This run uses the ASAP7 PDK with modified .lib files. The gates' delay, capacitance and power values were changed, so the results differ from those of the original ASAP7. The other PDK files (.lef, .gds, wire RC) are unchanged.

$ cat config.mk
export PLATFORM = asap7
export DESIGN_NAME = seg7_scan_ctrl_flat
export DESIGN_NICKNAME = d
export VERILOG_FILES = /design/src/rtl/seg7_scan_ctrl_if.sv /design/src/rtl/seg7_scan_ctrl.sv /design/src/flat_wrapper.sv
export SDC_FILE = /design/constraint.sdc
export NUM_CORES = 1
export LEC_CHECK = 0
export ABC_AREA = 0
export BUFFER_PORTS_ARGS = -buffer_cell BUFx2_ASAP7_75t_R
export CORE_MARGIN = 1.2
export CORE_UTILIZATION = 50
export CORNER = TC
export DETAILED_ROUTE_END_ITERATION = 12
export GPL_TIMING_DRIVEN = 1
export PLACE_DENSITY_LB_ADDON = 0.05
export SYNTH_ARGS = -nofsm -noshare
export SYNTH_HDL_FRONTEND = slang
export SYNTH_SLANG_ARGS = --single-unit
export TC_NLDM_LIB_FILES = /design/modified/asap7sc7p5t_AO_RVT_TT_nldm_211120.lib /design/modified/asap7sc7p5t_INVBUF_RVT_TT_nldm_220122.lib /design/modified/asap7sc7p5t_OA_RVT_TT_nldm_211120.lib /design/modified/asap7sc7p5t_SIMPLE_RVT_TT_nldm_211120.lib /design/modified/asap7sc7p5t_SEQ_RVT_TT_nldm_220123.lib
$ cat constraint.sdc
# times in ps, capacitances in fF
create_clock -name clk -period 903 [get_ports clk]
set_clock_uncertainty 20 [all_clocks]
set_input_delay 135.45 -clock clk [delete_from_list [all_inputs] [get_ports clk]]
set_output_delay 135.45 -clock clk [all_outputs]
set_load 2 [all_outputs]
$ cat src/rtl/seg7_scan_ctrl_if.sv
// Bus between the scan controller and its host: enable and load controls,
// the BCD payload, and the registered digit-drive and status outputs.
interface seg7_scan_ctrl_if #(
    parameter int unsigned N = 4
);
    logic           enable;
    logic           load;
    logic [4*N-1:0] data;
    logic           lzs_en;
    logic [3:0]     bcd;
    logic [N-1:0]   digit_en;
    logic           pending;
    logic           frame_done;

    modport master (
        output enable, load, data, lzs_en,
        input  bcd, digit_en, pending, frame_done
    );

    modport slave (
        input  enable, load, data, lzs_en,
        output bcd, digit_en, pending, frame_done
    );
endinterface

$ cat src/rtl/seg7_scan_ctrl.sv
// Multiplexed 7-segment scan controller. Each digit slot begins with a short
// blanking window and then drives one active-low digit select. A new value is
// held in a shadow register and moved to the displayed register only at the
// end of a frame, so a frame never shows a mix of old and new digits.
module seg7_scan_ctrl #(
    parameter int unsigned N        = 4,
    parameter int unsigned PRESCALE = 1000,
    parameter int unsigned DEAD     = 4
) (
    input  logic            clk,
    input  logic            nreset,
    seg7_scan_ctrl_if.slave bus
);
    localparam int unsigned CW = (PRESCALE > 1) ? $clog2(PRESCALE) : 1;
    localparam int unsigned IW = (N > 1) ? $clog2(N) : 1;
    localparam int unsigned DW = 4 * N;

    typedef enum logic [1:0] {
        ST_OFF  = 2'd0,
        ST_DEAD = 2'd1,
        ST_ON   = 2'd2
    } state_t;

    state_t          r_state,        w_state_nxt;
    logic [CW-1:0]   r_cnt,          w_cnt_nxt;
    logic [IW-1:0]   r_idx,          w_idx_nxt;
    logic [DW-1:0]   r_active,       w_active_nxt;
    logic [DW-1:0]   r_shadow,       w_shadow_nxt;
    logic            r_active_lzs,   w_active_lzs_nxt;
    logic            r_shadow_lzs,   w_shadow_lzs_nxt;
    logic            r_pending,      w_pending_nxt;
    logic            r_frame_done,   w_frame_done_nxt;
    logic [N-1:0]    r_digit_en,     w_digit_en_nxt;
    logic [3:0]      r_bcd,          w_bcd_nxt;
    logic            w_wrap;

    // Code for digit k: invalid nibbles and suppressed leading zeros go blank.
    function automatic logic [3:0] digit_code(input logic [DW-1:0] val,
                                              input logic          lzs,
                                              input logic [IW-1:0] k);
        logic       upper_zero;
        logic [3:0] nib;
        digit_code = 4'hF;
        upper_zero = 1'b1;
        for (int i = int'(N) - 1; i >= 0; i--) begin
            nib = val[4*i +: 4];
            if (nib != 4'h0) upper_zero = 1'b0;
            if (IW'(i) == k) begin
                if (nib > 4'd9)                          digit_code = 4'hF;
                else if (lzs && (i != 0) && upper_zero)  digit_code = 4'hF;
                else                                     digit_code = nib;
            end
        end
    endfunction

    // State, counters, value registers and registered outputs.
    always_ff @(posedge clk or negedge nreset) begin
        if (!nreset) begin
            r_state      <= ST_OFF;
            r_cnt        <= '0;
            r_idx        <= '0;
            r_active     <= '1;
            r_shadow     <= '1;
            r_active_lzs <= 1'b0;
            r_shadow_lzs <= 1'b0;
            r_pending    <= 1'b0;
            r_frame_done <= 1'b0;
            r_digit_en   <= '1;
            r_bcd        <= 4'hF;
        end else begin
            r_state      <= w_state_nxt;
            r_cnt        <= w_cnt_nxt;
            r_idx        <= w_idx_nxt;
            r_active     <= w_active_nxt;
            r_shadow     <= w_shadow_nxt;
            r_active_lzs <= w_active_lzs_nxt;
            r_shadow_lzs <= w_shadow_lzs_nxt;
            r_pending    <= w_pending_nxt;
            r_frame_done <= w_frame_done_nxt;
            r_digit_en   <= w_digit_en_nxt;
            r_bcd        <= w_bcd_nxt;
        end
    end

    // Next-state, slot sequencing, shadow/active transfer and output values.
    always_comb begin
        w_state_nxt      = r_state;
        w_cnt_nxt        = r_cnt;
        w_idx_nxt        = r_idx;
        w_wrap           = 1'b0;
        w_active_nxt     = r_active;
        w_shadow_nxt     = r_shadow;
        w_active_lzs_nxt = r_active_lzs;
        w_shadow_lzs_nxt = r_shadow_lzs;
        w_pending_nxt    = r_pending;
        w_frame_done_nxt = 1'b0;
        w_digit_en_nxt   = '1;
        w_bcd_nxt        = 4'hF;

        case (r_state)
            ST_OFF: begin
                w_cnt_nxt = '0;
                w_idx_nxt = '0;
                if (bus.enable) w_state_nxt = ST_DEAD;
            end
            ST_DEAD: begin
                if (!bus.enable) begin
                    w_state_nxt = ST_OFF;
                    w_cnt_nxt   = '0;
                    w_idx_nxt   = '0;
                end else begin
                    w_cnt_nxt = r_cnt + CW'(1);
                    if (r_cnt == CW'(DEAD - 1)) w_state_nxt = ST_ON;
                end
            end
            ST_ON: begin
                if (!bus.enable) begin
                    w_state_nxt = ST_OFF;
                    w_cnt_nxt   = '0;
                    w_idx_nxt   = '0;
                end else if (r_cnt == CW'(PRESCALE - 1)) begin
                    w_state_nxt = ST_DEAD;
                    w_cnt_nxt   = '0;
                    if (r_idx == IW'(N - 1)) begin
                        w_idx_nxt = '0;
                        w_wrap    = 1'b1;
                    end else begin
                        w_idx_nxt = r_idx + IW'(1);
                    end
                end else begin
                    w_cnt_nxt = r_cnt + CW'(1);
                end
            end
            default: begin
                w_state_nxt = ST_OFF;
                w_cnt_nxt   = '0;
                w_idx_nxt   = '0;
            end
        endcase

        // A load always lands in the shadow; a load on the wrap edge bypasses it.
        if (bus.load) begin
            w_shadow_nxt     = bus.data;
            w_shadow_lzs_nxt = bus.lzs_en;
        end
        if (w_wrap) begin
            if (bus.load) begin
                w_active_nxt     = bus.data;
                w_active_lzs_nxt = bus.lzs_en;
            end else if (r_pending) begin
                w_active_nxt     = r_shadow;
                w_active_lzs_nxt = r_shadow_lzs;
            end
            w_pending_nxt = 1'b0;
        end else if (bus.load) begin
            w_pending_nxt = 1'b1;
        end
        w_frame_done_nxt = w_wrap;

        if (w_state_nxt == ST_ON) w_digit_en_nxt = ~(N'(1) << w_idx_nxt);
        if (w_state_nxt != ST_OFF)
            w_bcd_nxt = digit_code(w_active_nxt, w_active_lzs_nxt, w_idx_nxt);
    end

    assign bus.bcd        = r_bcd;
    assign bus.digit_en   = r_digit_en;
    assign bus.pending    = r_pending;
    assign bus.frame_done = r_frame_done;
endmodule

$ cat src/flat_wrapper.sv
// flat-port wrapper written by rule: the top's interface ports become plain ports
module seg7_scan_ctrl_flat 
#(
    parameter int unsigned N        = 4,
    parameter int unsigned PRESCALE = 1000,
    parameter int unsigned DEAD     = 4
)
  (clk, nreset, bus_enable, bus_load, bus_data, bus_lzs_en, bus_bcd, bus_digit_en, bus_pending, bus_frame_done);
  seg7_scan_ctrl_if #(.N(N)) bus_i ();
  input  logic clk;
  input  logic nreset;
  input wire logic [$bits(bus_i.enable)-1:0] bus_enable;
  input wire logic [$bits(bus_i.load)-1:0] bus_load;
  input wire logic [$bits(bus_i.data)-1:0] bus_data;
  input wire logic [$bits(bus_i.lzs_en)-1:0] bus_lzs_en;
  output wire logic [$bits(bus_i.bcd)-1:0] bus_bcd;
  output wire logic [$bits(bus_i.digit_en)-1:0] bus_digit_en;
  output wire logic [$bits(bus_i.pending)-1:0] bus_pending;
  output wire logic [$bits(bus_i.frame_done)-1:0] bus_frame_done;
  assign bus_i.enable = bus_enable;
  assign bus_i.load = bus_load;
  assign bus_i.data = bus_data;
  assign bus_i.lzs_en = bus_lzs_en;
  assign bus_bcd = bus_i.bcd;
  assign bus_digit_en = bus_i.digit_en;
  assign bus_pending = bus_i.pending;
  assign bus_frame_done = bus_i.frame_done;
  seg7_scan_ctrl #(.N(N), .PRESCALE(PRESCALE), .DEAD(DEAD)) u_core (.clk(clk), .nreset(nreset), .bus(bus_i));
endmodule
$ cat asap7_excerpts/config.mk
# From asap7/config.mk (excerpt)
# A value set with ?= is a default, which the design's own settings replace.
export DONT_USE_CELLS          = *x1p*_ASAP7* *xp*_ASAP7*
export DONT_USE_CELLS          += SDF* ICG*
export PLACE_DENSITY ?= 0.60
export MIN_ROUTING_LAYER       ?= M2
export MIN_CLK_ROUTING_LAYER   ?= M4
export MAX_ROUTING_LAYER       ?= M7
$ cat asap7_excerpts/tech.lef
# From asap7/lef/asap7_tech_1x_201209.lef (excerpt)
LAYER M1
  TYPE ROUTING ;
  DIRECTION VERTICAL ;
  PITCH 0.036 ;
  WIDTH 0.018 ;
END M1
LAYER M2
  TYPE ROUTING ;
  DIRECTION HORIZONTAL ;
  WIDTH 0.018 ;
  PITCH 0.045 0.036 ;
END M2
LAYER M3
  TYPE ROUTING ;
  DIRECTION VERTICAL ;
  PITCH 0.036 ;
  WIDTH 0.018 ;
END M3
LAYER M4
  TYPE ROUTING ;
  DIRECTION HORIZONTAL ;
  PITCH 0.048 ;
  WIDTH 0.024 ;
END M4
LAYER M5
  TYPE ROUTING ;
  DIRECTION VERTICAL ;
  PITCH 0.048 ;
  WIDTH 0.024 ;
END M5
LAYER M6
  TYPE ROUTING ;
  DIRECTION HORIZONTAL ;
  PITCH 0.064 ;
  WIDTH 0.032 ;
END M6
LAYER M7
  TYPE ROUTING ;
  DIRECTION VERTICAL ;
  PITCH 0.064 ;
  WIDTH 0.032 ;
  TYPE ROUTING ;
  DIRECTION VERTICAL ;
END M7
# From asap7/lef/asap7sc7p5t_28_R_1x_220121a.lef (excerpt)
SITE asap7sc7p5t
  CLASS CORE ;
  SIZE 0.054 BY 0.270 ;
END asap7sc7p5t
$ cat asap7_excerpts/setRC.tcl
# From asap7/setRC.tcl (excerpt)
# Resistance in kohm and capacitance in fF, per um of wire. Final timing uses extracted values instead.
set_layer_rc -layer M2 -resistance 4.62311E-02 -capacitance 1.84542E-01
set_layer_rc -layer M3 -resistance 3.63251E-02 -capacitance 1.53955E-01
set_layer_rc -layer M4 -resistance 2.03083E-02 -capacitance 1.89434E-01
set_layer_rc -layer M5 -resistance 1.93005E-02 -capacitance 1.71593E-01
set_layer_rc -layer M6 -resistance 1.18619E-02 -capacitance 1.76146E-01
set_layer_rc -layer M7 -resistance 1.25311E-02 -capacitance 1.47030E-01
set_wire_rc -signal -resistance 3.23151E-02 -capacitance 1.73323E-01
set_wire_rc -clock -resistance 5.13971E-02 -capacitance 1.44549E-01
$ cat asap7_excerpts/modified/cells.lib
/* modified .lib (not the original values) */
/* Excerpt of the modified library that the flow read. Cells: for some kinds of gate, the type with
   the most instances after synthesis of the first run. It also covers part of the worst setup path
   after layout of the first run. Some of that path's arcs have their delay table, with only the
   index points near the path's slews and loads. Further tables are examples, with their first few
   index points only. Units and nominal conditions, the same in each file, are given once.
   Everything else is left out. */
/* /design/modified/asap7sc7p5t_AO_RVT_TT_nldm_211120.lib (modified) */
library (asap7sc7p5t_AO_RVT_TT_nldm_211120) {
  delay_model : table_lookup;
  capacitive_load_unit (1,ff);
  leakage_power_unit : "1pW";
  time_unit : "1ps";
  voltage_unit : "1V";
  nom_voltage : 0.7;
  lu_table_template (delay_template_7x7_x1) {
    variable_1 : input_net_transition;
    variable_2 : total_output_net_capacitance;
  }
  power_lut_template (power_template_7x7_x1) {
    variable_1 : input_transition_time;
    variable_2 : total_output_net_capacitance;
  }
  cell (AO21x1_ASAP7_75t_R) {
    area : 0.08748;
    leakage_power () {
      value : 127.4;
    }
    pin (Y) {
      direction : output;
      function : "(A1 * A2) + (B)";
      timing () {
        related_pin : "A2";
        timing_sense : positive_unate;
        timing_type : combinational;
        cell_fall (delay_template_7x7_x1) {
          index_1 ("80, 160, 320");
          index_2 ("1.44, 2.88");
          values ( \
            "36.4623, 41.6604", \
            "45.6844, 51.0387", \
            "58.7028, 64.5473" \
          );
        }
      }
      internal_power () {
        related_pin : "B";
        when : "(!A1 * !A2)";
        rise_power (power_template_7x7_x1) {
          index_1 ("5, 10, 20");
          index_2 ("0.72, 1.44");
          values ( \
            "0.0667075, 0.0693832", \
            "0.0639619, 0.0664864", \
            "0.0612718, 0.0633994" \
          );
        }
      }
    }
    pin (A1) {
      direction : input;
      capacitance : 0.494862;
    }
    pin (A2) {
      direction : input;
      capacitance : 0.507318;
    }
    pin (B) {
      direction : input;
      capacitance : 0.507956;
    }
  }
}
/* /design/modified/asap7sc7p5t_INVBUF_RVT_TT_nldm_220122.lib (modified) */
library (asap7sc7p5t_INVBUF_RVT_TT_nldm_211120) {
  lu_table_template (delay_template_7x7_x1) {
    variable_1 : input_net_transition;
    variable_2 : total_output_net_capacitance;
  }
  cell (BUFx2_ASAP7_75t_R) {
    area : 0.0729;
    leakage_power () {
      value : 180.082;
    }
    pin (Y) {
      direction : output;
      function : "A";
      timing () {
        related_pin : "A";
        timing_sense : positive_unate;
        timing_type : combinational;
        cell_rise (delay_template_7x7_x1) {
          index_1 ("5, 10");
          index_2 ("1.44, 2.88, 5.76");
          values ( \
            "12.6829, 15.1661, 19.6407", \
            "14.0143, 16.4452, 21.0019" \
          );
        }
      }
    }
    pin (A) {
      direction : input;
      capacitance : 0.528936;
    }
  }
  cell (INVx1_ASAP7_75t_R) {
    area : 0.04374;
    leakage_power () {
      value : 49.1124;
    }
    pin (Y) {
      direction : output;
      function : "!A";
    }
    pin (A) {
      direction : input;
      capacitance : 0.502142;
    }
  }
  cell (INVx2_ASAP7_75t_R) {
    area : 0.05832;
    pin (Y) {
      direction : output;
      function : "!A";
      timing () {
        related_pin : "A";
        timing_sense : negative_unate;
        timing_type : combinational;
        cell_rise (delay_template_7x7_x1) {
          index_1 ("20, 40, 80");
          index_2 ("1.44, 2.88, 5.76");
          values ( \
            "8.74585, 11.7072, 16.4166", \
            "11.7464, 15.866, 21.9708", \
            "15.8197, 21.5217, 30.0992" \
          );
        }
      }
    }
    pin (A) {
      direction : input;
      capacitance : 0.966176;
    }
  }
}
/* /design/modified/asap7sc7p5t_OA_RVT_TT_nldm_211120.lib (modified) */
library (asap7sc7p5t_OA_RVT_TT_nldm_211120) {
  lu_table_template (delay_template_7x7_x1) {
    variable_1 : input_net_transition;
    variable_2 : total_output_net_capacitance;
  }
  power_lut_template (power_template_7x7_x1) {
    variable_1 : input_transition_time;
    variable_2 : total_output_net_capacitance;
  }
  cell (OA21x2_ASAP7_75t_R) {
    area : 0.10206;
    leakage_power () {
      value : 273.846;
    }
    pin (Y) {
      direction : output;
      function : "(A1 * B) + (A2 * B)";
      timing () {
        related_pin : "A1";
        timing_sense : positive_unate;
        timing_type : combinational;
        cell_fall (delay_template_7x7_x1) {
          index_1 ("5, 10, 20");
          index_2 ("1.44, 2.88");
          values ( \
            "19.0873, 21.8765", \
            "20.0934, 22.8749", \
            "22.1123, 24.8905" \
          );
        }
      }
      internal_power () {
        related_pin : "B";
        when : "(!A1 * A2)";
        rise_power (power_template_7x7_x1) {
          index_1 ("5, 10");
          index_2 ("1.44, 2.88");
          values ( \
            "0.0926813, 0.09716", \
            "0.0907054, 0.0950492" \
          );
        }
      }
    }
    pin (A1) {
      direction : input;
      capacitance : 0.515856;
    }
    pin (A2) {
      direction : input;
      capacitance : 0.543949;
    }
    pin (B) {
      direction : input;
      capacitance : 0.532568;
    }
  }
}
/* /design/modified/asap7sc7p5t_SIMPLE_RVT_TT_nldm_211120.lib (modified) */
library (asap7sc7p5t_SIMPLE_RVT_TT_nldm_211120) {
  lu_table_template (delay_template_7x7_x1) {
    variable_1 : input_net_transition;
    variable_2 : total_output_net_capacitance;
  }
  cell (AND2x2_ASAP7_75t_R) {
    area : 0.08748;
    leakage_power () {
      value : 265.121;
    }
    pin (Y) {
      direction : output;
      function : "(A * B)";
    }
    pin (A) {
      direction : input;
      capacitance : 0.473659;
    }
    pin (B) {
      direction : input;
      capacitance : 0.515796;
    }
  }
  cell (AND5x1_ASAP7_75t_R) {
    area : 0.11664;
    pin (Y) {
      direction : output;
      function : "(A * B * C * D * E)";
      timing () {
        related_pin : "C";
        timing_sense : positive_unate;
        timing_type : combinational;
        cell_fall (delay_template_7x7_x1) {
          index_1 ("10, 20, 40");
          index_2 ("5.76, 11.52, 23.04");
          values ( \
            "31.0291, 45.8737, 75.4173", \
            "33.9483, 48.7969, 78.3308", \
            "39.2572, 54.1122, 83.6642" \
          );
        }
      }
    }
    pin (A) {
      direction : input;
      capacitance : 0.505145;
    }
    pin (B) {
      direction : input;
      capacitance : 0.458309;
    }
    pin (C) {
      direction : input;
      capacitance : 0.457399;
    }
    pin (D) {
      direction : input;
      capacitance : 0.45881;
    }
    pin (E) {
      direction : input;
      capacitance : 0.494924;
    }
  }
  cell (NAND2x1_ASAP7_75t_R) {
    area : 0.08748;
    leakage_power () {
      value : 156.013;
    }
    pin (Y) {
      direction : output;
      function : "(!A) + (!B)";
      timing () {
        related_pin : "A";
        timing_sense : negative_unate;
        timing_type : combinational;
        cell_rise (delay_template_7x7_x1) {
          index_1 ("5, 10, 20");
          index_2 ("0.72, 1.44, 2.88");
          values ( \
            "7.78283, 10.006, 14.3421", \
            "9.06937, 11.3655, 15.6871", \
            "11.813, 14.0659, 18.4411" \
          );
        }
      }
    }
    pin (A) {
      direction : input;
      capacitance : 1.0991;
    }
    pin (B) {
      direction : input;
      capacitance : 1.09927;
    }
  }
  cell (NOR2x1_ASAP7_75t_R) {
    area : 0.08748;
    leakage_power () {
      value : 87.8072;
    }
    pin (Y) {
      direction : output;
      function : "(!A * !B)";
      timing () {
        related_pin : "A";
        timing_sense : negative_unate;
        timing_type : combinational;
        cell_rise (delay_template_7x7_x1) {
          index_1 ("5, 10, 20");
          index_2 ("0.72, 1.44, 2.88");
          values ( \
            "10.0658, 13.1087, 19.1032", \
            "11.6966, 14.7635, 20.7891", \
            "14.2857, 17.6984, 23.7564" \
          );
        }
      }
    }
    pin (A) {
      direction : input;
      capacitance : 0.801088;
    }
    pin (B) {
      direction : input;
      capacitance : 0.813744;
    }
  }
  cell (OR3x1_ASAP7_75t_R) {
    area : 0.08748;
    leakage_power () {
      value : 123.483;
    }
    pin (Y) {
      direction : output;
      function : "(A) + (B) + (C)";
    }
    pin (A) {
      direction : input;
      capacitance : 0.567849;
    }
    pin (B) {
      direction : input;
      capacitance : 0.53094;
    }
    pin (C) {
      direction : input;
      capacitance : 0.531214;
    }
  }
  cell (OR4x1_ASAP7_75t_R) {
    area : 0.10206;
    pin (Y) {
      direction : output;
      function : "(A) + (B) + (C) + (D)";
      timing () {
        related_pin : "C";
        timing_sense : positive_unate;
        timing_type : combinational;
        cell_fall (delay_template_7x7_x1) {
          index_1 ("5, 10, 20");
          index_2 ("0.72, 1.44");
          values ( \
            "39.9301, 44.4411", \
            "41.0945, 45.613", \
            "43.3385, 47.8739" \
          );
        }
      }
    }
    pin (A) {
      direction : input;
      capacitance : 0.572328;
    }
    pin (B) {
      direction : input;
      capacitance : 0.529781;
    }
    pin (C) {
      direction : input;
      capacitance : 0.525866;
    }
    pin (D) {
      direction : input;
      capacitance : 0.544543;
    }
  }
  cell (TIEHIx1_ASAP7_75t_R) {
    area : 0.04374;
    leakage_power () {
      value : 0.84176;
    }
    pin (H) {
      direction : output;
      function : "1";
    }
  }
  cell (XOR2x2_ASAP7_75t_R) {
    area : 0.16038;
    leakage_power () {
      value : 287.154;
    }
    pin (Y) {
      direction : output;
      function : "(A * !B) + (!A * B)";
      timing () {
        related_pin : "A";
        timing_sense : positive_unate;
        timing_type : combinational;
        when : "!B";
        cell_rise (delay_template_7x7_x1) {
          index_1 ("5, 10");
          index_2 ("1.44, 2.88, 5.76");
          values ( \
            "19.0378, 22.2665, 27.8", \
            "20.0348, 23.2613, 28.7947" \
          );
        }
      }
    }
    pin (A) {
      direction : input;
      capacitance : 0.828753;
    }
    pin (B) {
      direction : input;
      capacitance : 0.874828;
    }
  }
}
/* /design/modified/asap7sc7p5t_SEQ_RVT_TT_nldm_220123.lib (modified) */
library (asap7sc7p5t_SEQ_RVT_TT_nldm_220123) {
  lu_table_template (delay_template_7x7) {
    variable_1 : input_net_transition;
    variable_2 : total_output_net_capacitance;
  }
  power_lut_template (passive_power_template_7x1) {
    variable_1 : input_transition_time;
  }
  cell (DFFASRHQNx1_ASAP7_75t_R) {
    area : 0.37908;
    leakage_power () {
      value : 271.242;
    }
    pin (QN) {
      direction : output;
      function : "IQN";
      timing () {
        related_pin : "CLK";
        timing_sense : non_unate;
        timing_type : rising_edge;
        cell_fall (delay_template_7x7) {
          index_1 ("20, 40");
          index_2 ("2.88, 5.76, 11.52");
          values ( \
            "62.1833, 73.7344, 92.3287", \
            "67.0576, 78.6121, 97.2196" \
          );
        }
      }
    }
    pin (CLK) {
      direction : input;
      capacitance : 0.41198;
      internal_power () {
        when : "(!D * !RESETN * !SETN * !QN)";
        rise_power (passive_power_template_7x1) {
          index_1 ("5, 10, 20");
          values ( \
            "0.245653, 0.242979, 0.23849" \
          );
        }
      }
    }
    pin (D) {
      direction : input;
      capacitance : 0.499894;
    }
    pin (RESETN) {
      direction : input;
      capacitance : 0.658413;
    }
    pin (SETN) {
      direction : input;
      capacitance : 0.960711;
    }
    ff (IQN,IQNN) {
      clear : "!SETN";
      clocked_on : "CLK";
      next_state : "!D";
      preset : "!RESETN";
    }
  }
}
The following results are with the modified .lib, not the original.
Use of the excerpt's cells after synthesis of the first run
{"cell_type": "DFFASRHQNx1", "count": 58, "area_um2": 21.987}
{"cell_type": "INVx1", "count": 35, "area_um2": 1.531}
{"cell_type": "AO21x1", "count": 30, "area_um2": 2.624}
{"cell_type": "OA21x2", "count": 24, "area_um2": 2.449}
{"cell_type": "NAND2x1", "count": 23, "area_um2": 2.012}
{"cell_type": "BUFx2", "count": 21, "area_um2": 1.531}
{"cell_type": "AND2x2", "count": 17, "area_um2": 1.487}
{"cell_type": "NOR2x1", "count": 17, "area_um2": 1.487}
{"cell_type": "OR3x1", "count": 11, "area_um2": 0.962}
{"cell_type": "OR4x1", "count": 5, "area_um2": 0.510}
{"cell_type": "XOR2x2", "count": 3, "area_um2": 0.481}
{"cell_type": "AND5x1", "count": 3, "area_um2": 0.350}
{"cell_type": "INVx2", "count": 1, "area_um2": 0.058}
{"cell_type": "TIEHIx1", "count": 1, "area_um2": 0.044}
{"cell_type": "other types (17)", "count": 64, "area_um2": 7.596}
{"cell_type": "all cells", "count": 313, "area_um2": 45.111}

Slew, load and delay along the final worst setup path of the first run
With extracted wires. A load is pins plus wire; the timer also models wire resistance, so a delay can differ from the table's value at that load.
{"block": "layout_path_start", "path_type": "register to register", "launch_clk_at_ps": 42.6}
{"cell_type": "DFFASRHQNx1", "pins": "CLK to QN", "edges": "rise to fall", "input_wire_delay_ps": 0.0, "input_slew_ps": 20.1, "fanout": 6, "load_fF": 5.45, "cell_delay_ps": 72.3, "out_arrival_ps": 114.9}
{"cell_type": "OR3x1", "pins": "A to Y", "edges": "fall to fall", "input_wire_delay_ps": 0.3, "input_slew_ps": 48.5, "fanout": 5, "load_fF": 3.87, "cell_delay_ps": 55.5, "out_arrival_ps": 170.8}
{"cell_type": "OR5x1", "pins": "C to Y", "edges": "fall to fall", "input_wire_delay_ps": 0.3, "input_slew_ps": 38.3, "fanout": 15, "load_fF": 10.79, "cell_delay_ps": 99.5, "out_arrival_ps": 270.5}
{"cell_type": "OR3x1", "pins": "A to Y", "edges": "fall to fall", "input_wire_delay_ps": 3.5, "input_slew_ps": 100.0, "fanout": 16, "load_fF": 14.10, "cell_delay_ps": 104.4, "out_arrival_ps": 378.5}
{"cell_type": "AO21x1", "pins": "A2 to Y", "edges": "fall to fall", "input_wire_delay_ps": 1.4, "input_slew_ps": 118.6, "fanout": 3, "load_fF": 2.28, "cell_delay_ps": 43.9, "out_arrival_ps": 423.8}
{"cell_type": "INVx2", "pins": "A to Y", "edges": "fall to rise", "input_wire_delay_ps": 0.2, "input_slew_ps": 21.6, "fanout": 4, "load_fF": 3.23, "cell_delay_ps": 12.5, "out_arrival_ps": 436.5}
{"cell_type": "AOI21x1", "pins": "B to Y", "edges": "rise to fall", "input_wire_delay_ps": 0.3, "input_slew_ps": 15.3, "fanout": 1, "load_fF": 0.61, "cell_delay_ps": 8.8, "out_arrival_ps": 445.5}
{"cell_type": "AND5x1", "pins": "C to Y", "edges": "fall to fall", "input_wire_delay_ps": 0.1, "input_slew_ps": 12.4, "fanout": 3, "load_fF": 1.98, "cell_delay_ps": 21.9, "out_arrival_ps": 467.5}
{"cell_type": "OA21x2", "pins": "A1 to Y", "edges": "fall to fall", "input_wire_delay_ps": 0.2, "input_slew_ps": 14.1, "fanout": 1, "load_fF": 0.64, "cell_delay_ps": 19.4, "out_arrival_ps": 487.0}
{"cell_type": "OR4x1", "pins": "C to Y", "edges": "fall to fall", "input_wire_delay_ps": 0.1, "input_slew_ps": 6.8, "fanout": 1, "load_fF": 0.72, "cell_delay_ps": 40.3, "out_arrival_ps": 527.4}
{"block": "layout_path_end", "arrival_time_ps": 527.5, "required_time_ps": 921.2, "slack_ps": 393.7}

The following results are with the modified .lib, not the original.
==> impl_metrics.tcl, run 1 <==
set metrics [dict create \
    gp_congestion 0.5560 \
    postRouteAntennaNets 0 \
    cp.arrival_ps 527 \
    ys.flop_type "DFFASRHQNx1" \
    yosys.area_share.simple_pct 23.95 \
    syn_inst 313 \
    dpl_worst_slack_ps 380.3 \
    drc_errors 0 \
    clk_pin_slew_ps 20 \
    max-cap-violations 0 \
    track_usage_pct 7.502 \
    powerDensity_nw_per_um2 2147 \
    area_growth_pct 14.70 \
    clockBufferDepth 2 \
    yosysSeqAreaShare_pct 48.74 \
    holdBufCountCts 0 \
    hpwl_um 602.5 \
    avgViaCountPerCell 6.667 \
    start_util_pct 52.00 \
    tightest_slew_ps 216.8 \
    synth_comb_area_leader "simple AND/OR/NAND/NOR gates" \
    cts_resized 0 \
    synth.avg_cell_area_um2 0.1441 \
    fp.dieH_um 11.90 \
    overflow 0 \
    final_cell_mix "DFFASRHQNx1, TIEHIx1, BUFx2" \
    fillers 477 \
    synth-xor-area-share_pct 1.067 \
    period_share_pct 56.40 \
    grt_pass1_wl_mm 1.333 \
    grt_pass1_vias 2759 \
    drt_iter0_drc 70 \
    cts_tree "built" \
    crit_fanout 16 \
    wl_per_cell_um 1.799 \
    setup_violations 0 \
    outcome "completed" \
    setup_tns_ps 0 \
    cp-start-kind "register" \
    setup_slack_ps 393.7 \
    cts_sinks 58 \
    final_nets 411 \
    core_area_um2 86.75 \
    die_w_um 11.90 \
    syn_area_um2 45.11 \
    wirelength_um 831 \
    htreeDepth 3 \
    io_buffers 30 \
    dieArea_um2 141.6 \
    rows 34 \
    yosysWarnings 1 \
    synth.distinct_cells 31 \
    clock_latency_ps 44 \
    synth_compound_area_share_pct 19.07 \
    synth_seq_cells 58 \
    async_flop_share_pct 100.0 \
    crit_type "reg -> reg" \
    grt_max_degree 59 \
    peakVddDrop_mv 0.5882 \
    hp-class "reg -> reg" \
    fin_util_pct 59.65 \
    layout-drive-gt1-share_pct 27.16 \
    cts_buffers 9 \
    end_kind "register" \
    slew_headroom_pct 32.25 \
    post-cts-setup-buffers 0 \
    fin_crit_ps 509.3 \
    dp_cells 447 \
    p_leak_nw 45.42 \
    slew_viol_final 0 \
    fin_cells 462 \
    cts_root_buffer "BUFx2" \
    max_freq_mhz 1964 \
    required_ps 921 \
    route.vias.total 3080 \
    total_power_uw 111.1 \
    n_antenna_cell 0 \
    boundaryPins 31 \
    grt_setup_unrepaired "false" \
    post_synth_fa_ha_maj_area_fraction_pct 0 \
    hold_viol_final 0 \
    drtPass1Iterations 3 \
]
worst paths after layout:
path | startpoint | endpoint | slack (ps) | cells after the start
worst max-delay path | u_core.r_cnt[0]$_DFF_PN0_ | u_core.bus.bcd[1]$_DFF_PN1_ | 394 | 9
worst min-delay path | u_core.r_shadow[14]$_DFFE_PN1P_ | u_core.r_shadow[14]$_DFFE_PN1P_ | 28 | 1
worst min register to register | u_core.r_shadow[14]$_DFFE_PN1P_ | u_core.r_shadow[14]$_DFFE_PN1P_ | 28 | 1
worst max register to register | u_core.r_cnt[0]$_DFF_PN0_ | u_core.bus.bcd[1]$_DFF_PN1_ | 394 | 9
max in group asynchronous | nreset | u_core.r_shadow[14]$_DFFE_PN1P_ | 660 | 1
min in group asynchronous | nreset | u_core.bus.frame_done$_DFF_PN0_ | 109 | 1
per-layer routing:
| layer | vias to the layer above | part of all wire, % | global-route usage, % | routed length, um |
|---|---|---|---|---|
| M1 | 1163 | - | - | - |
| M2 | 1735 | 40 | 17.84 | 333 |
| M3 | 151 | 48 | 14.42 | 399 |
| M4 | 31 | 8.5 | 2.043 | 71 |
| M5 | 0 | 3.1 | 2.526 | 26 |
| M6 | 0 | 0 | 0 | 0 |
| M7 | - | 0 | 0 | 0 |
critical path, cell delays in order, from the launching register on:
cell,delay [ps]
DFFASRHQNx1,72
OR3x1,56
OR5x1,99
OR3x1,104
AO21x1,44
INVx2,13
AOI21x1,9
AND5x1,22
OA21x2,19
OR4x1,40
registers in the layout, summed over array words and instances (netlist names):
| signal | flops |
|---|---|
| u_core.r_shadow | 16 |
| u_core.r_cnt | 10 |
| u_core.r_active_lzs | 1 |
| u_core.bus.digit_en | 4 |
| u_core.r_active | 16 |
| u_core.bus.bcd | 4 |
| u_core.r_state | 2 |
| u_core.bus.pending | 1 |
| u_core.r_shadow_lzs | 1 |
| u_core.bus.frame_done | 1 |
| u_core.r_idx | 2 |
cell families (layout without fill, tap and decap cells):
| logic type | count (synthesis) | count (layout) |
|---|---|---|
| AO/OA/AOI/OAI | 78 | 78 |
| other | 1 | 58 |
| XOR/XNOR | 3 | 3 |
| buffers and inverters | 58 | 82 |
| AND/OR/NAND/NOR | 115 | 115 |
| flip-flops | 58 | 58 |
area by class of cell:
| type | count | area, um^2 | area share (%) |
|---|---|---|---|
| Tap cell | 68 | 1.983 | 3.832 |
| Multi-Input combinational cell | 196 | 19.89 | 38.43 |
| Clock inverter | 3 | 0.2333 | 0.4508 |
| Timing Repair Buffer | 30 | 2.187 | 4.227 |
| Sequential cell | 58 | 21.99 | 42.49 |
| Tie cell | 58 | 2.537 | 4.903 |
| Clock buffer | 12 | 1.268 | 2.451 |
| Inverter | 37 | 1.662 | 3.212 |
through the flow:
stage | hold WS (ps) | area, um^2
floorplan | 26.23 | 47.60
global placement | 28.46 | 50.24
detailed placement | 28.33 | 50.24
CTS | 27.60 | 51.74
global route | 28.49 | 51.74
finish | 27.76 | 51.74
synth_stat cells (all sizes together) (2+ instances only):
| cell type | instances | area, um^2 |
|---|---|---|
| AOI21 | 2 | 0.2333 |
| AND4 | 10 | 1.021 |
| OAI21 | 4 | 0.4666 |
| NOR3 | 3 | 0.4811 |
| BUF | 21 | 1.531 |
| OR2 | 7 | 0.6124 |
| AND2 | 17 | 1.487 |
| AO32 | 4 | 0.4666 |
| DFFASRHQN | 58 | 21.99 |
| OA31 | 5 | 1.094 |
| AO21 | 30 | 2.624 |
| INV | 37 | 1.662 |
| NOR2 | 17 | 1.487 |
| OA22 | 2 | 0.2916 |
| AND3 | 13 | 1.137 |
| AND5 | 3 | 0.3499 |
| OR3 | 11 | 0.9623 |
| OR5 | 5 | 0.5832 |
| OA21 | 24 | 2.449 |
| XOR2 | 3 | 0.4811 |
| OR4 | 5 | 0.5103 |
| NAND2 | 23 | 2.012 |
| AO22 | 3 | 0.3937 |
power by group:
part,internal [mW],total (mW),switching [mW]
registers,0.0546,0.0561,0.00151
logic,0.00363,0.0118,0.00815
clock network,0.0166,0.0432,0.0265
total,0.0748,0.111,0.0362
(Power assumes the default switching activity.)
==> inputs of run 2 (changes only) <==
==> constraint.sdc (replaced) <==
# times in ps, capacitances in fF
create_clock -name clk -period 490 [get_ports clk]
set_clock_uncertainty 20 [all_clocks]
set_input_delay 73.5 -clock clk [delete_from_list [all_inputs] [get_ports clk]]
set_output_delay 73.5 -clock clk [all_outputs]
set_load 2 [all_outputs]
The following results are with the modified .lib, not the original.
==> impl_metrics.tcl, run 2 (same netlist as run 1, synthesis figures left out) <==
set metrics [dict create \
    grt_util_m4_pct 1.899 \
    largestRegisters "u_core.r_active x16, u_core.r_shadow x16, u_core.r_cnt x10" \
    gp_congestion 0.5553 \
    drt_iter0_drc 67 \
    worst_hold_slack_ps 24.12 \
    grtUsagem3_pct 14.11 \
    max_freq_mhz 2311 \
    cts_tree "built" \
    grt_pass1_vias 2862 \
    crit_type "reg -> reg" \
    hp-class "in -> reg" \
    core_area_um2 86.75 \
    wl_m4_um 78 \
    slew_viol_final 0 \
    htreeDepth 3 \
    cp-start-kind "register" \
    cts_sinks 58 \
    route.m3.wl_um 399 \
    cts_resized 0 \
    n_antenna_cell 0 \
    hpwl_um 597.4 \
    cts_buffers 9 \
    crit_fanout 6 \
    postRouteAntennaNets 0 \
    fin_util_pct 60.24 \
    grt_max_degree 59 \
    grt-busiest-layer "M2" \
    crit_path_max_incr_delay_ps 73 \
    cp.arrival_ps 450 \
    slew_headroom_pct 27.40 \
    layout-drive-gt1-share_pct 27.82 \
    wl_per_cell_um 1.762 \
    finish.instance_area_um2 52.25 \
    die_w_um 11.90 \
    hold_viol_final 0 \
    setup_violations 0 \
    powerDensity_nw_per_um2 3996 \
    avgViaCountPerCell 6.747 \
    fin_crit_ps 432.8 \
    start_util_pct 52.00 \
    route.vias.total 3151 \
    setup_tns_ps 0 \
    tightest_slew_ps 232.3 \
    cp_top_family "simple AND/OR/NAND/NOR gates" \
    clock_latency_ps 44 \
    grt_setup_unrepaired "false" \
    holdBufCountCts 0 \
    max-cap-violations 0 \
    drc_errors 0 \
    dieArea_um2 141.6 \
    post-cts-setup-buffers 0 \
    peakVddDrop_mv 1.033 \
    path_cells "OR3x1, OR5x1, OR5x1, NAND3x1, INVx3, AO21x1, AO21x1, AO22x1, OR4x1" \
    final_nets 415 \
    area_growth_pct 15.84 \
    required_ps 507 \
    boundaryPins 31 \
    drt-m2-wl_um 322 \
    period_share_pct 88.32 \
    cts_root_buffer "BUFx2" \
    m2_usage_pct 18.04 \
    end_kind "register" \
    clk_pin_slew_ps 23 \
    cp.buffers_inverters 1 \
    final_cell_mix "DFFASRHQNx1, TIEHIx1, BUFx2" \
    drtPass1Iterations 2 \
    clockBufferDepth 2 \
    p_leak_nw 46.67 \
    overflow 0 \
    fp.dieH_um 11.90 \
    outcome "completed" \
    wirelength_um 823 \
    rows 34 \
    cp_slowest_cell "OR5x1" \
    dpl-instance-area_um2 50.59 \
    grt_pass1_wl_mm 1.342 \
    track_usage_pct 7.446 \
    io_buffers 30 \
    fillers 476 \
]
run 2: layer usage:
layer | share of wire [%] | up-vias
M7 | 0 | -
M3 | 48 | 190
M5 | 2.8 | 0
M1 | - | 1172
M2 | 39 | 1761
M6 | 0 | 0
M4 | 9.5 | 28
run 2: layout make-up:
class	instances	area, um^2	area share [%]
Clock inverter	3	0.2187	0.4185
Tap cell	68	1.983	3.795
Timing Repair Buffer	34	2.537	4.855
Clock buffer	13	1.443	2.762
Tie cell	58	2.537	4.855
Multi-Input combinational cell	196	19.89	38.06
Inverter	37	1.662	3.181
Sequential cell	58	21.99	42.08
run 2: power breakdown:
part           switching [mW]  internal [mW]  total (mW)
logic                  0.0148        0.00679      0.0217
clock network          0.0488         0.0349      0.0837
registers             0.00278          0.101       0.103
total                  0.0665          0.142       0.209
run 2: path summary, 6_finish.rpt:
path / depth (start not counted) / slack (ps) / start / endpoint
setup / recovery: 9 / 57 / u_core.r_cnt[0]$_DFF_PN0_ / u_core.bus.bcd[2]$_DFF_PN1_
hold / removal: 2 / 24 / bus_lzs_en / u_core.r_shadow_lzs$_DFFE_PN0P_
setup reg to reg: 9 / 57 / u_core.r_cnt[0]$_DFF_PN0_ / u_core.bus.bcd[2]$_DFF_PN1_
hold reg to reg: 1 / 28 / u_core.r_shadow[14]$_DFFE_PN1P_ / u_core.r_shadow[14]$_DFFE_PN1P_
max in group asynchronous: 1 / 303 / nreset / u_core.r_shadow[14]$_DFFE_PN1P_
min in group asynchronous: 1 / 55 / nreset / u_core.r_cnt[0]$_DFF_PN0_
run 2: through the flow:
step                power [mW]  cells  worst slack (ps)
finish                  0.2088    467             57.23
global route            0.2164    467             50.10
CTS                     0.2096    467             61.53
detailed placement      0.1277    451             67.40
global placement        0.1276    451             71.88
floorplan               0.1214    370             84.98
==> inputs of run 3 (changes only) <==
--- a/config.mk
+++ b/config.mk
@@ -8,7 +8,7 @@
 export ABC_AREA = 0
 export BUFFER_PORTS_ARGS = -buffer_cell BUFx2_ASAP7_75t_R
 export CORE_MARGIN = 1.2
-export CORE_UTILIZATION = 50
+export CORE_UTILIZATION = 33
 export CORNER = TC
 export DETAILED_ROUTE_END_ITERATION = 12
 export GPL_TIMING_DRIVEN = 1
==> constraint.sdc (replaced) <==
# times in ps, capacitances in fF
create_clock -name clk -period 485 [get_ports clk]
set_clock_uncertainty 20 [all_clocks]
set_input_delay 72.75 -clock clk [delete_from_list [all_inputs] [get_ports clk]]
set_output_delay 72.75 -clock clk [all_outputs]
set_load 2 [all_outputs]
The following results are with the modified .lib, not the original.
==> impl_metrics.tcl, run 3 (same netlist as run 1, synthesis figures left out) <==
set metrics [dict create \
    crit_fanout 6 \
    cp-start-kind "register" \
    tightest_slew_ps 228.7 \
    io_buffers 30 \
    fillers 664 \
    hold_viol_final 0 \
    setup_tns_ps 0 \
    drt_iter0_drc 118 \
    cts_tree "built" \
    min-delay-start "bus_lzs_en" \
    sw_frac_of_total_pct 30.47 \
    hpwl_um 657.3 \
    setup_violations 0 \
    period_share_pct 89.37 \
    wl_per_cell_um 1.921 \
    route.vias.total 3080 \
    fp.dieH_um 14.09 \
    slew_headroom_pct 28.54 \
    largestRegisters "u_core.r_active x16, u_core.r_shadow x16, u_core.r_cnt x10" \
    grt_max_degree 59 \
    die_w_um 14.09 \
    hold_depth 2 \
    fin_crit_ps 433.5 \
    power_switching_uw 66.15 \
    hp-class "in -> reg" \
    grt_setup_unrepaired "false" \
    max-cap-violations 0 \
    core_area_um2 131.7 \
    outcome "completed" \
    postRouteAntennaNets 0 \
    max_freq_mhz 2307 \
    worst_hold_slack_ps 25.47 \
    gp_congestion 0.5416 \
    grt_pass1_wl_mm 1.500 \
    peakVddDrop_mv 1.252 \
    drtPass1Iterations 3 \
    reg2reg_depth 9 \
    reg2reg_from "u_core.r_cnt[0]$_DFF_PN0_" \
    p_leak_nw 46.97 \
    layout-drive-gt1-share_pct 27.64 \
    end_kind "register" \
    final_nets 415 \
    post-cts-setup-buffers 0 \
    cp.arrival_ps 451 \
    powerDensity_nw_per_um2 4109 \
    required_ps 503 \
    slew_viol_final 0 \
    avgViaCountPerCell 6.390 \
    cts_buffers 9 \
    htreeDepth 3 \
    rows 42 \
    clk_pin_slew_ps 14 \
    drc_errors 0 \
    wirelength_um 926 \
    boundaryPins 31 \
    final_cell_mix "DFFASRHQNx1, TIEHIx1, INVx1" \
    overflow 0 \
    total_power_uw 217.1 \
    crit_type "reg -> reg" \
    intPower_uw 150.9 \
    track_usage_pct 6.133 \
    cts_resized 0 \
    holdBufCountCts 0 \
    clockPowerShare_pct 41.4 \
    n_antenna_cell 0 \
    cts_sinks 58 \
    power_frac_comb_pct 10.2 \
    clockBufferDepth 2 \
    dieArea_um2 198.6 \
    grt_pass1_vias 2854 \
    clock_latency_ps 44 \
    area_growth_pct 17.10 \
    critPathLaunch "u_core.r_cnt[0]$_DFF_PN0_" \
    start_util_pct 34.26 \
    p_seq_share_pct 48.4 \
    cts_root_buffer "BUFx4" \
]
[run 3: changes by cell type in the layout (fill, tap and decap cells not counted)]
cell | before | now
BUFx10 | 3 | 1
BUFx2 | 39 | 30
INVx5 | 1 | 0
BUFx4 | 0 | 9
BUFx8 | 1 | 3
[run 3: routing by layer]
metal | track usage, % | wire length [um] | vias up
M7 | 0 | 0 | -
M3 | 10.94 | 427 | 135
M5 | 3.074 | 40 | 0
M4 | 1.592 | 57 | 33
M6 | 0 | 0 | 0
M2 | 14.69 | 400 | 1741
M1 | - | - | 1171
[run 3: final timing paths]
kind	to	slack (ps)
min in group asynchronous	u_core.r_cnt[8]$_DFF_PN0_	49
hold / removal	u_core.r_shadow_lzs$_DFFE_PN0P_	25
setup / recovery	u_core.bus.bcd[2]$_DFF_PN1_	52
max in group asynchronous	u_core.r_active[7]$_DFF_PN1_	299
setup reg to reg	u_core.bus.bcd[2]$_DFF_PN1_	52
hold reg to reg	u_core.r_shadow[14]$_DFFE_PN1P_	27
[run 3: critical path, cell delays in order (launching register included)]
cell and delay [ps]:
DFFASRHQNx1 69, OR3x1 55, OR5x1 73, OR5x1 63
NAND3x1 28, INVx3 11, AO21x1 20, AO21x1 19
AO22x1 26, OR4x1 41
[run 3: through the flow]
stage	setup slack (ps)	std cells	utilization, %	cell area, um^2
5_1_grt	38.99	482	40.12	52.82
4_1_cts	52.24	482	40.12	52.82
6_report	51.54	482	40.12	52.82
2_1_floorplan	79.98	370	-	47.60
3_5_place_dp	54.07	467	38.78	51.06
3_3_place_gp	59.01	467	38.78	51.06
[run 3: power by group through the flow]
stage	combinational [mW]	clock, mW	sequential (mW)
finish	0.0222	0.0898	0.105
global route	0.0243	0.0978	0.105
CTS	0.0224	0.0922	0.105
detailed placement	0.0222	0	0.107
global placement	0.0223	0	0.107
floorplan	0.0157	0	0.107
[run 3: cell type report]
cell class                      instances  area, um^2  area share, %
Clock buffer                           13       1.648          3.119
Clock inverter                          2      0.1166         0.2208
Inverter                               37       1.662          3.147
Multi-Input combinational cell        196       19.89          37.65
Sequential cell                        58       21.99          41.62
Tap cell                               84       2.449          4.637
Tie cell                               58       2.537          4.803
Timing Repair Buffer                   34       2.537          4.803
